===== src/rtl/instruction_fetch_unit.sv =====
// Fetch stage: PC sequencing, single outstanding imem request, and a small
// in-order instruction buffer presented to decode over valid/ready.
module instruction_fetch_unit #(
    parameter int unsigned            ADDR_WIDTH = 16,
    parameter logic [ADDR_WIDTH-1:0]  RESET_PC   = '0,
    parameter int unsigned            FIFO_DEPTH = 2
) (
    input  logic                  clk,
    input  logic                  rst_n,
    output logic                  imem_req,
    output logic [ADDR_WIDTH-1:0] imem_addr,
    input  logic                  imem_ack,
    input  logic [15:0]           imem_rdata,
    input  logic                  redirect_valid,
    input  logic [ADDR_WIDTH-1:0] redirect_target,
    output logic                  instr_valid,
    input  logic                  instr_ready,
    output logic [15:0]           instruction,
    output logic [ADDR_WIDTH-1:0] instr_pc
);

    localparam int unsigned DATA_WIDTH = 16;
    localparam int unsigned PTR_W      = (FIFO_DEPTH > 1) ? $clog2(FIFO_DEPTH) : 1;
    localparam int unsigned CNT_W      = $clog2(FIFO_DEPTH + 1);

    typedef enum logic [1:0] {
        S_IDLE    = 2'd0,
        S_WAIT    = 2'd1,
        S_DISCARD = 2'd2
    } state_t;

    state_t                state;
    state_t                state_next;
    logic [ADDR_WIDTH-1:0] fetch_pc;
    logic [ADDR_WIDTH-1:0] pc_next;
    logic [ADDR_WIDTH-1:0] hold_addr;
    logic [ADDR_WIDTH-1:0] hold_next;
    logic [ADDR_WIDTH-1:0] target_aligned;
    logic [ADDR_WIDTH-1:0] pc_plus2;
    logic                  push;
    logic                  pop;
    logic                  flush;
    logic [CNT_W-1:0]      count;
    logic [CNT_W-1:0]      count_after_push;

    logic [PTR_W-1:0]      wr_ptr;
    logic [PTR_W-1:0]      rd_ptr;
    logic [DATA_WIDTH-1:0] mem_instr [FIFO_DEPTH];
    logic [ADDR_WIDTH-1:0] mem_pc    [FIFO_DEPTH];

    assign target_aligned   = redirect_target & ~ADDR_WIDTH'(1);
    assign pc_plus2         = fetch_pc + ADDR_WIDTH'(2);
    assign count_after_push = count + CNT_W'(1) - CNT_W'(pop);

    // Head of the buffer is shown straight from storage
    assign instr_valid = (count != '0);
    assign instruction = mem_instr[rd_ptr];
    assign instr_pc    = mem_pc[rd_ptr];

    always_ff @(posedge clk or negedge rst_n) begin
        if (!rst_n) begin
            state <= S_IDLE;
        end else begin
            state <= state_next;
        end
    end

    always_comb begin
        state_next = state;
        pc_next    = fetch_pc;
        hold_next  = hold_addr;
        push       = 1'b0;
        flush      = redirect_valid;
        pop        = instr_valid && instr_ready && !redirect_valid;
        imem_req   = 1'b0;
        imem_addr  = fetch_pc;

        case (state)
            S_IDLE: begin
                if (redirect_valid) begin
                    pc_next = target_aligned;
                end else if (count < CNT_W'(FIFO_DEPTH)) begin
                    state_next = S_WAIT;
                end
            end
            S_WAIT: begin
                imem_req = 1'b1;
                if (redirect_valid) begin
                    // In-flight word belongs to the old path; drop it now or on its ack
                    pc_next    = target_aligned;
                    hold_next  = fetch_pc;
                    state_next = imem_ack ? S_IDLE : S_DISCARD;
                end else if (imem_ack) begin
                    push       = 1'b1;
                    pc_next    = pc_plus2;
                    state_next = (count_after_push < CNT_W'(FIFO_DEPTH)) ? S_WAIT : S_IDLE;
                end
            end
            S_DISCARD: begin
                imem_req  = 1'b1;
                imem_addr = hold_addr;
                if (redirect_valid) begin
                    pc_next = target_aligned;
                end
                if (imem_ack) begin
                    state_next = S_IDLE;
                end
            end
            default: begin
                state_next = S_IDLE;
            end
        endcase
    end

    always_ff @(posedge clk or negedge rst_n) begin
        if (!rst_n) begin
            fetch_pc  <= RESET_PC;
            hold_addr <= RESET_PC;
        end else begin
            fetch_pc  <= pc_next;
            hold_addr <= hold_next;
        end
    end

    // Instruction buffer; flush takes priority over push and pop
    always_ff @(posedge clk or negedge rst_n) begin
        if (!rst_n) begin
            wr_ptr    <= '0;
            rd_ptr    <= '0;
            count     <= '0;
            mem_instr <= '{default: '0};
            mem_pc    <= '{default: '0};
        end else if (flush) begin
            wr_ptr <= '0;
            rd_ptr <= '0;
            count  <= '0;
        end else begin
            if (push) begin
                mem_instr[wr_ptr] <= imem_rdata;
                mem_pc[wr_ptr]    <= fetch_pc;
                wr_ptr            <= wr_ptr + PTR_W'(1);
            end
            if (pop) begin
                rd_ptr <= rd_ptr + PTR_W'(1);
            end
            case ({push, pop})
                2'b10:   count <= count + CNT_W'(1);
                2'b01:   count <= count - CNT_W'(1);
                default: count <= count;
            endcase
        end
    end

endmodule


===== config.mk =====
export PLATFORM = ihp-sg13g2
export DESIGN_NAME = instruction_fetch_unit
export DESIGN_NICKNAME = d
export VERILOG_FILES = /design/src/rtl/instruction_fetch_unit.sv
export SDC_FILE = /design/constraint.sdc
export NUM_CORES = 1
export LEC_CHECK = 0
export BUFFER_PORTS_ARGS = -buffer_cell sg13g2_buf_2
export CORE_UTILIZATION = 40
export CTS_BUF_LIST = sg13g2_buf_4 sg13g2_buf_8 sg13g2_buf_16
export DETAILED_ROUTE_END_ITERATION = 10
export SYNTH_ARGS = -nofsm -noshare
export SYNTH_HDL_FRONTEND = slang
export SYNTH_SLANG_ARGS = --single-unit

===== constraint.sdc =====
create_clock -name clk -period 1.2 [get_ports clk]
set_input_delay 0.24 -clock clk [delete_from_list [all_inputs] [get_ports clk]]
set_output_delay 0.24 -clock clk [all_outputs]
set_load 0.05 [all_outputs]

# --- Word-level counts from Yosys, hierarchy flattened ---
# Index checks and enable logic that the tools add are counted.
totals:
  register_bits: 102
  latch_bits: 0
  ramBits: 0
  romBits: 0
  n_memories: 0
op_classes:
  n_addsub: 6
  mul: 0
  div_mod_pow: 0
  magnitude_cmp: 5
  n_eq_ne: 9
  n_shift: 0
  muxes: 33
  n_bitwise: 3
  n_reduce_logical: 16
ops:
  columns: ["operator", "count"]
  rows:
  - ["$mux W16", 11]
  - ["$bwmux W32", 2]
  - ["$pmux W16 S2", 1]
  - ["$add A16 B2 Y16 const B", 1]
  - ["$demux W16 S1", 1]
  - ["$mux W2", 7]
  - ["$mux W1", 9]
  - ["$reduce_bool A2 Y1", 4]
  - ["$ne A2 B2 Y1 const B", 3]
  - ["$pmux W2 S3", 1]
  - ["$eq A2 B1 Y1 const B", 2]
  - ["$eq A2 B2 Y1 const B", 2]
  - ["$ge A2 B2 Y1 const B", 2]
  - ["$lt A2 B2 Y1 const B", 2]
  - ["$not A1 Y2", 2]
  - ["$pmux W2 S2", 1]
  - ["$reduce_and A2 Y1", 2]
  - ["$reduce_and A4 Y1", 1]
  - ["$reduce_or A2 Y1", 2]
  - ["$logic_and A1 B1 Y1", 3]
  - ["$ne A3 B3 Y1 const B", 1]
  - ["$reduce_and A3 Y1", 1]
  - ["$reduce_bool A3 Y1", 1]
  - ["$add A1 B1 Y1 const B", 2]
  - ["8 further kinds", 8]

# --- Depth between registers and ports, before layout ---
# Gate-level depths: netlist of run 1.
logic_depth:
  depth_word: 9
  ltp_mapped: 9
  mapped_depth_nobuf: 5

# --- Least setup slack after synthesis of run 1 ---
# Ideal clock, no wire load.
synth_path:
  path_type: "register -> output"
  start: "register state[0]"
  end: "output imem_addr[10]"
  arrival_ns: 1.018
  required_ns: 0.960
  setup_slack_ns: -0.058
  stages_incl_launch_ff: 7
  path_buffers: 3
  path_cell_list: "dfrbpq_1 buf_8 inv_1 nand2_1 buf_1 buf_1 mux2_1"
synth_via:
  elab_chain_cells: 2
synth_lines:
  columns: ["item", "line_no", "text"]
  rows:
  - ["from (decl)", "32", "state_t state;"]
  - ["from (signal assigned)", "64", "state <= state_next;"]
  - ["$eq A2 B2 Y1", "78", "case (state)"]
  - ["$mux W16", "78", null]
  - ["to (decl)", "11", "output logic [ADDR_WIDTH-1:0] imem_addr,"]
# No other way between the ends.

# --- Worst setup path in the final report of run 1 ---
layout_path:
  start: "register state[0]"
  end: "output imem_addr[2]"
# Same word-level chain as after synthesis.

==> flow_summary.yaml, run 1 <==
placed_design:
  dpl.hpwl_um: 12700
  post-place-ws_ps: -6.00
  place_area_um2: 9810
  gp_congestion: 0.492
  io_buffers: 83
run:
  drv_cap: 0
power_and_ir_drop:
  p_leak_nw: 757
  power-per-cell-area_nw_per_um2: 1040
  peakVddDrop_mv: 8.39
  power_mw: 11.8
run_status:
  violations: "max-fanout violations, negative setup slack"
  status: "finished with violations"
critical_path:
  startpoint: "state[0]"
  critPathBufInv: 3
  crit_path_start_kind: "flip-flop"
  r2r_start: "state[0]"
  worst_ep_arrival_time_ps: 980
  r2r-end: "fetch_pc[12]"
  cp.required_ps: 960
  crit_fanout: 8
  crit_chain: "inv_2 > nand2_2 > buf_8 > mux2_1 > buf_8"
  slowest_delay_ps: 190
  cp_slowest_cell: "dfrbpq_2"
  cp.depth: 5
  crit_family: "buffers and inverters"
  cp_common_cell: "buf_8"
  setup.worst_path.end_class: "output port"
  worst_r2r_path_depth: 8
  worstSetupPathType: "flip-flop to output port"
  r2r_slack_ps: 70
  endpoint: "imem_addr[2]"
logic_synthesis:
  synth_seq_cells: 98
  postSynthCellCount: 409
  synth_common_cells: "mux2_1 (115), dfrbpq_1 (98), o21ai_1 (29)"
  synthesis.area_um2: 8940
  ys_seq_area_share_pct: 53.7
  synth_cell_types: 32
  avgSynthCellArea_um2: 21.9
  synthTopCellsByArea: "dfrbpq_1 (54%), mux2_1 (23%), buf_8 (3.7%)"
  synth_top_cell_area_share_pct: 53.7
  ys_warn_count: 1
  yosysTopAreaCell: "dfrbpq_1"
  synth_ff_type: "dfrbpq_1"
  yosysMostFrequentCell: "mux2_1"
floorplan:
  core_um2: 21900
  initial_core_util_pct: 40.7
  row_count: 39
  io_pins: 87
  die_h_um: 184
  die_x_um: 184
  die_area_um2: 34000
  nWellTaps: 0
global_routing:
  grt_start_max_net_pins: 17
  metal3_usage_pct: 11.5
  gr-usage-metal4_pct: 0.0660
  grt_pass1_vias: 3763
  grt_usage_pct: 6.82
  grt_first_pass_wirelength_um: 26200
  busiest_layer: "Metal2"
  grt_overflow: 0
  antenna_found_initial: 0
  use_metal2_pct: 16.1
timing:
  drv_slew: 0
  maxSlewHeadroom_pct: 91.1
  rsz0062_at_grt: "yes"
  max_freq_mhz: 817
  fin_setup_tns_ps: -185
  fin_crit_sh_pct: 102
  worst_slew_pin_slew_ps: 224
  report.final.hold_viol_count: 0
  drv_fanout: 1
  clock_skew_ps: 4.44
  finalSetupViolCount: 19
  min_period_ps: 1220
  setup_ws_ps: -24.6
detailed_routing:
  drc: 0
  wl_um: 16700
  vias_per_cell: 6.05
  first_pass_iters: 4
  vias: 3432
  wl_per_cell_um: 29.4
  antenna_left: 0
  drtIter0Drc: 126
finish:
  nets: 592
  areaGrowthSynthToFinish_pct: 27.6
  final_area_um2: 11400
  nFillCells: 1181
  fin_util_pct: 52.0
  insertedDiodeCount: 0
  drive_gt1_share_pct: 28.6
clocking:
  cts_buffers: 17
  clock_latency_ps: 290
  ctsHtreeMaxLevel: 4
  clk_pin_slew_worst_paths_ps: 30
  cts_num_sinks: 98
  cts_tree: "built"
  cts_buffer_depth: 2
  cts-root-buf: "buf_8"
  ctsHoldBuffers: 0
hold_path:
  hp-class: "input port to flip-flop"
  hold_depth: 3
flip-flops by register name (all words and copies together), names as in the netlist:
| signal | cells |
|---|---|
| mem_pc | 30 |
| mem_instr | 32 |
| hold_addr | 15 |
| count | 2 |
| state | 2 |
| wr_ptr | 1 |
| rd_ptr | 1 |
| fetch_pc | 15 |
where the power goes:
part           switching (mW)  internal, mW
logic                    1.46          1.43
clock network           0.987          2.03
registers               0.309          5.60
metal layers:
metal,vias up,wire (um)
Metal2,1563,8390
Metal5,-,0
Metal3,57,7890
Metal1,1812,-
Metal4,0,411
worst min-delay path: stages:
cell     delay [ps]
buf_2            60
nand3_1          30
nand2_1          40
area by class of cell:
| cell class | count | area (um^2) | share of cell area (%) |
|---|---|---|---|
| clock buffers | 17 | 749 | 6.57 |
| clock inverters | 14 | 76.2 | 0.668 |
| inverters | 7 | 39.9 | 0.350 |
| multi-input cells | 259 | 3440 | 30.2 |
| flip-flops and latches | 98 | 4810 | 42.1 |
| tie cells | 2 | 14.5 | 0.127 |
| repair buffers | 170 | 2280 | 20.0 |
per-stage QoR:
stage,hold slack [ps],std cells
finish,116,567
global route,96.2,567
CTS,103,563
detailed placement,278,526
global placement,273,526
floorplan,262,410
worst min path at each step:
stage | start | endpoint | slack [ps]
4_1_cts | redirect_target[1] | fetch_pc[1] | 100
3_3_place_gp | mem_pc[12] | mem_pc[12] | 270
3_5_place_dp | mem_pc[5] | mem_pc[5] | 280
2_1_floorplan | hold_addr[11] | hold_addr[11] | 260
6_report | redirect_target[1] | fetch_pc[1] | 120
5_1_grt | redirect_target[1] | fetch_pc[1] | 100
cells by family after synthesis:
| kind of cell | count (synthesis) | share of synthesized area, % |
|---|---|---|
| simple gates | 89 | 8.83 |
| other cells | 1 | 0.0812 |
| xor+xnor | 4 | 0.650 |
| flops | 98 | 53.7 |
| mux | 115 | 23.3 |
| buf+inv | 51 | 7.98 |
| compound gates | 51 | 5.40 |
timing repair:
item / CTS / global route
resized for setup: 75 / 32
setup endpoints to repair: 44 / 106
pin swaps: 1 / 5
setup buffers: 6 / 5
placed cells by master (no fill, tap or decap), types with 7 or more instances in the layout:
master      n
nor2_1     16
mux2_1    103
nand2_1    25
inv_1      20
mux2_2     12
dfrbpq_1   95
a21oi_1    14
nand3_1    12
buf_16     19
buf_2      52
o21ai_1    29
buf_8      39
buf_1      47
buf_4      30
nor3_1      7
No activity file was read; power rests on OpenSTA's default activity.
==> run 2: changes to the inputs <==
--- a/config.mk
+++ b/config.mk
@@ -6,9 +6,10 @@
 export NUM_CORES = 1
 export LEC_CHECK = 0
 export BUFFER_PORTS_ARGS = -buffer_cell sg13g2_buf_2
-export CORE_UTILIZATION = 40
-export CTS_BUF_LIST = sg13g2_buf_4 sg13g2_buf_8 sg13g2_buf_16
+export CORE_UTILIZATION = 45
+export CTS_BUF_LIST = sg13g2_buf_4
 export DETAILED_ROUTE_END_ITERATION = 10
+export PLACE_DENSITY = 0.67
 export SYNTH_ARGS = -nofsm -noshare
 export SYNTH_HDL_FRONTEND = slang
 export SYNTH_SLANG_ARGS = --single-unit
==> constraint.sdc (replaced) <==
create_clock -name clk -period 1.4 [get_ports clk]
set_input_delay 0.28 -clock clk [delete_from_list [all_inputs] [get_ports clk]]
set_output_delay 0.28 -clock clk [all_outputs]
set_load 0.05 [all_outputs]
==> flow_summary.yaml, run 2 (same netlist as run 1, synthesis figures left out) <==
run_status:
  status: "finished with violations"
  violations: "max-fanout violations"
power_and_ir_drop:
  power.switching_mw: 2.10
  power_mw: 8.25
  power-per-cell-area_nw_per_um2: 816
  p_int_mw: 6.15
  combPwrFrac_pct: 25.0
  switching_share_pct: 25.5
  clkPwrFrac_pct: 13.7
  seqPwrFrac_pct: 61.3
  peakVddDrop_mv: 6.14
  p_leak_nw: 625
finish:
  top_regs: "mem_instr: 32 flops, mem_pc: 30 flops"
  final_common_cell: "mux2_1"
  regMostFlops: "mem_instr"
  largest_reg_flops: 32
  seq_area_um2: 4800
  layout_common_cells: "mux2_1 (115), dfrbpq_1 (96), buf_2 (80)"
  multi_input_area_um2: 3420
  nFillCells: 1065
  nets: 575
  areaGrowthSynthToFinish_pct: 13.0
  fin_util_pct: 52.8
  drive_gt1_share_pct: 24.4
  insertedDiodeCount: 0
timing:
  rsz0062_at_grt: "yes"
  worst_slew_pin_slew_ps: 248
  drv_slew: 0
  hold_ws_ps: 128
  report.final.hold_viol_count: 0
  finalSetupViolCount: 0
  min_period_ps: 1330
  clock_skew_ps: 7.94
  setup_ws_ps: 69.1
  max_freq_mhz: 751
  fin_crit_sh_pct: 95.1
  drv_fanout: 1
  maxSlewHeadroom_pct: 90.1
clocking:
  cts_buffer_depth: 2
  cts-root-buf: "buf_4"
  clk_pin_slew_worst_paths_ps: 50
  ctsHoldBuffers: 0
  cts_num_sinks: 98
  cts_buffers: 17
  ctsHtreeMaxLevel: 4
  cts_tree: "built"
  clock_latency_ps: 290
critical_path:
  crit_path_start_kind: "flip-flop"
  slowest_delay_ps: 200
  cp_slowest_cell: "dfrbpq_2"
  crit_chain: "inv_1 > nand2_2 > buf_4 > mux2_1 > buf_8"
  cp.required_ps: 1120
  setup.worst_path.end_class: "output port"
  worst_ep_arrival_time_ps: 1050
  worstSetupPathType: "flip-flop to output port"
  crit_fanout: 8
global_routing:
  grt_overflow: 0
  antenna_found_initial: 0
  grt_usage_pct: 7.19
  grt_pass1_vias: 3750
  grt_first_pass_wirelength_um: 25300
  grt_start_max_net_pins: 17
placed_design:
  io_buffers: 83
  dpl.hpwl_um: 12400
  gp_congestion: 0.504
  post-place-ws_ps: 143
detailed_routing:
  drtIter0Drc: 150
  vias: 3483
  antenna_left: 0
  wl_per_cell_um: 29.1
  drc: 0
  wl_um: 16000
  vias_per_cell: 6.33
  first_pass_iters: 4
floorplan:
  row_count: 36
  die_x_um: 176
  die_h_um: 176
  initial_core_util_pct: 46.7
  die_area_um2: 31000
  io_pins: 87
  nWellTaps: 0
  core_um2: 19100
hold_path:
  hp-class: "input port to flip-flop"
run:
  drv_cap: 0
run 2: power by group through the flow:
stage / clock, mW / sequential [mW] / combinational [mW]
detailed placement: 0 / 5.12 / 2.01
global route: 1.27 / 5.11 / 2.22
CTS: 1.16 / 5.06 / 2.05
finish: 1.13 / 5.06 / 2.06
floorplan: 0 / 5.01 / 1.62
global placement: 0 / 5.09 / 1.98
run 2: cell type report:
type                            instances  area share [%]
Clock buffer                           17            2.44
Clock inverter                         14           0.754
Inverter                                7           0.377
Multi-Input combinational cell        259            33.9
Sequential cell                        98            47.6
Tie cell                                2           0.144
Timing Repair Buffer                  153            14.9
run 2: path summary, 6_finish.rpt:
kind	end	start	depth (start not counted)	slack, ps
min reg2reg	hold_addr[8]	hold_addr[8]	2	290
max	imem_addr[5]	state[0]	5	70
max reg2reg	mem_pc[21]	state[0]	7	100
min in group asynchronous	hold_addr[3]	rst_n	1	240
max in group asynchronous	mem_instr[13]	rst_n	3	720
min	wr_ptr	redirect_valid	2	130
run 2: through the flow:
step	TNS, ps	area, um^2	std cells
4_1_cts	0	10000	549
3_5_place_dp	0	9590	518
3_3_place_gp	0	9590	518
2_1_floorplan	0	8940	410
6_report	0	10100	550
5_1_grt	-6.58	10100	550
run 2: what timing repair did:
action                                  CTS  global route
setup buffers                             0             1
endpoints found under the setup margin   33            28
gates resized for setup                  22            15
run 2: layer usage:
layer / up-vias / track usage (%) / share of wire [%] / wire length (um)
Metal1: 1781 / - / - / -
Metal2: 1593 / 16.4 / 47 / 7480
Metal3: 109 / 12.6 / 50 / 7960
Metal4: 0 / 0.102 / 3.4 / 550
Metal5: - / 0 / 0 / 0
run 2: worst max-delay path, delay by kind of cell, from the launching register on:
| family | cells | cell delay (ps) |
|---|---|---|
| buffers and inverters | 3 | 300 |
| and+or+nand+nor | 1 | 50 |
| DFF | 1 | 200 |
| muxes | 1 | 200 |
==> run 3: changes to the inputs <==
--- a/config.mk
+++ b/config.mk
@@ -10,6 +10,7 @@
 export CTS_BUF_LIST = sg13g2_buf_4
 export DETAILED_ROUTE_END_ITERATION = 10
 export PLACE_DENSITY = 0.67
+export REMOVE_ABC_BUFFERS = 1
 export SYNTH_ARGS = -nofsm -noshare
 export SYNTH_HDL_FRONTEND = slang
 export SYNTH_SLANG_ARGS = --single-unit
==> flow_summary.yaml, run 3 (same netlist as run 1, synthesis figures left out) <==
floorplan:
  io_pins: 87
  die_area_um2: 31000
  nWellTaps: 0
  core_um2: 19100
  die_x_um: 176
  row_count: 36
  initial_core_util_pct: 46.7
  die_h_um: 176
clocking:
  clock_latency_ps: 300
  ctsHtreeMaxLevel: 4
  cts-root-buf: "buf_4"
  ctsHoldBuffers: 0
  cts_num_sinks: 98
  clk_pin_slew_worst_paths_ps: 50
  cts_tree: "built"
  cts_buffers: 17
  cts_buffer_depth: 2
global_routing:
  grt_overflow: 0
  grt_start_max_net_pins: 17
  grt_pass1_vias: 3664
  antenna_found_initial: 0
  grt_usage_pct: 7.10
  grt_first_pass_wirelength_um: 24800
finish:
  seq_area_um2: 4810
  fin_cells: 554
  layout_common_cells: "mux2_1 (115), dfrbpq_1 (95), buf_2 (82)"
  insertedDiodeCount: 0
  areaGrowthSynthToFinish_pct: 13.6
  drive_gt1_share_pct: 24.0
  fin_util_pct: 53.1
  multi_input_area_um2: 3420
  nets: 579
  final_area_um2: 10200
  top_regs: "mem_instr: 32 flops, mem_pc: 30 flops"
  nFillCells: 1031
  largest_reg_flops: 32
  regMostFlops: "mem_instr"
  final_common_cell: "mux2_1"
placed_design:
  gp_congestion: 0.485
  dpl.hpwl_um: 12300
  dp.cells: 517
  place_area_um2: 9630
  io_buffers: 83
critical_path:
  setup.worst_path.end_class: "output port"
  crit_fanout: 8
  worstSetupPathType: "flip-flop to output port"
  cp.required_ps: 1120
  crit_chain: "buf_1 > buf_8 > mux2_1 > buf_2"
  cp_slowest_cell: "dfrbpq_2"
  worst_ep_arrival_time_ps: 1060
  worst_r2r_path_depth: 6
  slowest_delay_ps: 250
  crit_path_start_kind: "flip-flop"
timing:
  worst_slew_pin_slew_ps: 359
  fin_crit_sh_pct: 95.9
  rsz0062_at_grt: "yes"
  maxSlewHeadroom_pct: 85.7
  clock_skew_ps: 5.80
  finalSetupViolCount: 0
  drv_fanout: 1
  drv_slew: 0
  min_period_ps: 1340
  report.final.hold_viol_count: 0
  max_freq_mhz: 745
detailed_routing:
  vias: 3348
  drc: 0
  vias_per_cell: 6.04
  wl_per_cell_um: 29.1
  antenna_left: 0
  drtIter0Drc: 161
  first_pass_iters: 4
  wl_um: 16100
power_and_ir_drop:
  clkPwrFrac_pct: 13.7
  power.switching_mw: 2.09
  power-per-cell-area_nw_per_um2: 811
  peakVddDrop_mv: 6.76
  seqPwrFrac_pct: 61.3
  p_int_mw: 6.14
  switching_share_pct: 25.4
  combPwrFrac_pct: 25.0
  p_leak_nw: 629
run:
  drv_cap: 0
hold_path:
  hp-class: "input port to flip-flop"
  hold_depth: 3
run_status:
  violations: "max-fanout violations"
  status: "finished with violations"
## run 3: changes by cell type in the layout (fill, tap and decap cells not counted)
cell      change
buf_1         +6
buf_2         +2
buf_4         -9
buf_8         +5
dfrbpq_1      -1
dfrbpq_2      +1
## run 3: final cells by class
class                      instances  share of cell area (%)
sequential                        98                    47.3
clock buffer                      17                    2.43
inverter                           7                   0.375
tie                                2                   0.143
timing repair buffer             157                    15.3
clock inverter                    14                   0.751
multi-input combinational        259                    33.7
## run 3: final timing paths
| path | slack [ps] | start | end |
|---|---|---|---|
| max | 60 | rd_ptr | instruction[4] |
| min in group asynchronous | 360 | rst_n | hold_addr[4] |
| min reg2reg | 290 | mem_pc[8] | mem_pc[8] |
| max in group asynchronous | 670 | rst_n | mem_instr[1] |
| max reg2reg | 200 | state[0] | mem_instr[4] |
| min | 150 | redirect_target[1] | fetch_pc[1] |
## run 3: worst max-delay path, delay by kind of cell (launching register included)
family   cells  cell delay, ps
flops        1             250
mux          1             170
buf+inv      3             340
## run 3: per-stage QoR
| stage | total power [mW] | setup TNS, ps | hold WS [ps] | setup slack [ps] |
|---|---|---|---|---|
| global route | 8.58 | -26.1 | 126 | -9.93 |
| detailed placement | 7.13 | 0 | 276 | 72.2 |
| floorplan | 6.46 | -33200 | 262 | -871 |
| global placement | 7.08 | 0 | 273 | 107 |
| finish | 8.24 | 0 | 155 | 57.0 |
| CTS | 8.29 | 0 | 141 | 1.89 |
## run 3: layer usage
layer	vias to the layer above	wire length, um	global-route usage [%]
Metal2	1520	8260	16.8
Metal5	-	0	0
Metal4	0	202	0
Metal3	41	7640	12.1
Metal1	1787	-	-
## run 3: what timing repair did
action	CTS	global route
resized for setup	20	8
setup buffers	0	6
setup endpoints to repair	33	29
endpoints found under the hold margin	0	0
## run 3: power groups by stage
stage	sequential [mW]	combinational (mW)	clock [mW]
2_1_floorplan	5.05	1.41	0
3_3_place_gp	5.08	2.00	0
3_5_place_dp	5.11	2.02	0
4_1_cts	5.06	2.07	1.16
5_1_grt	5.11	2.21	1.26
6_report	5.05	2.06	1.13
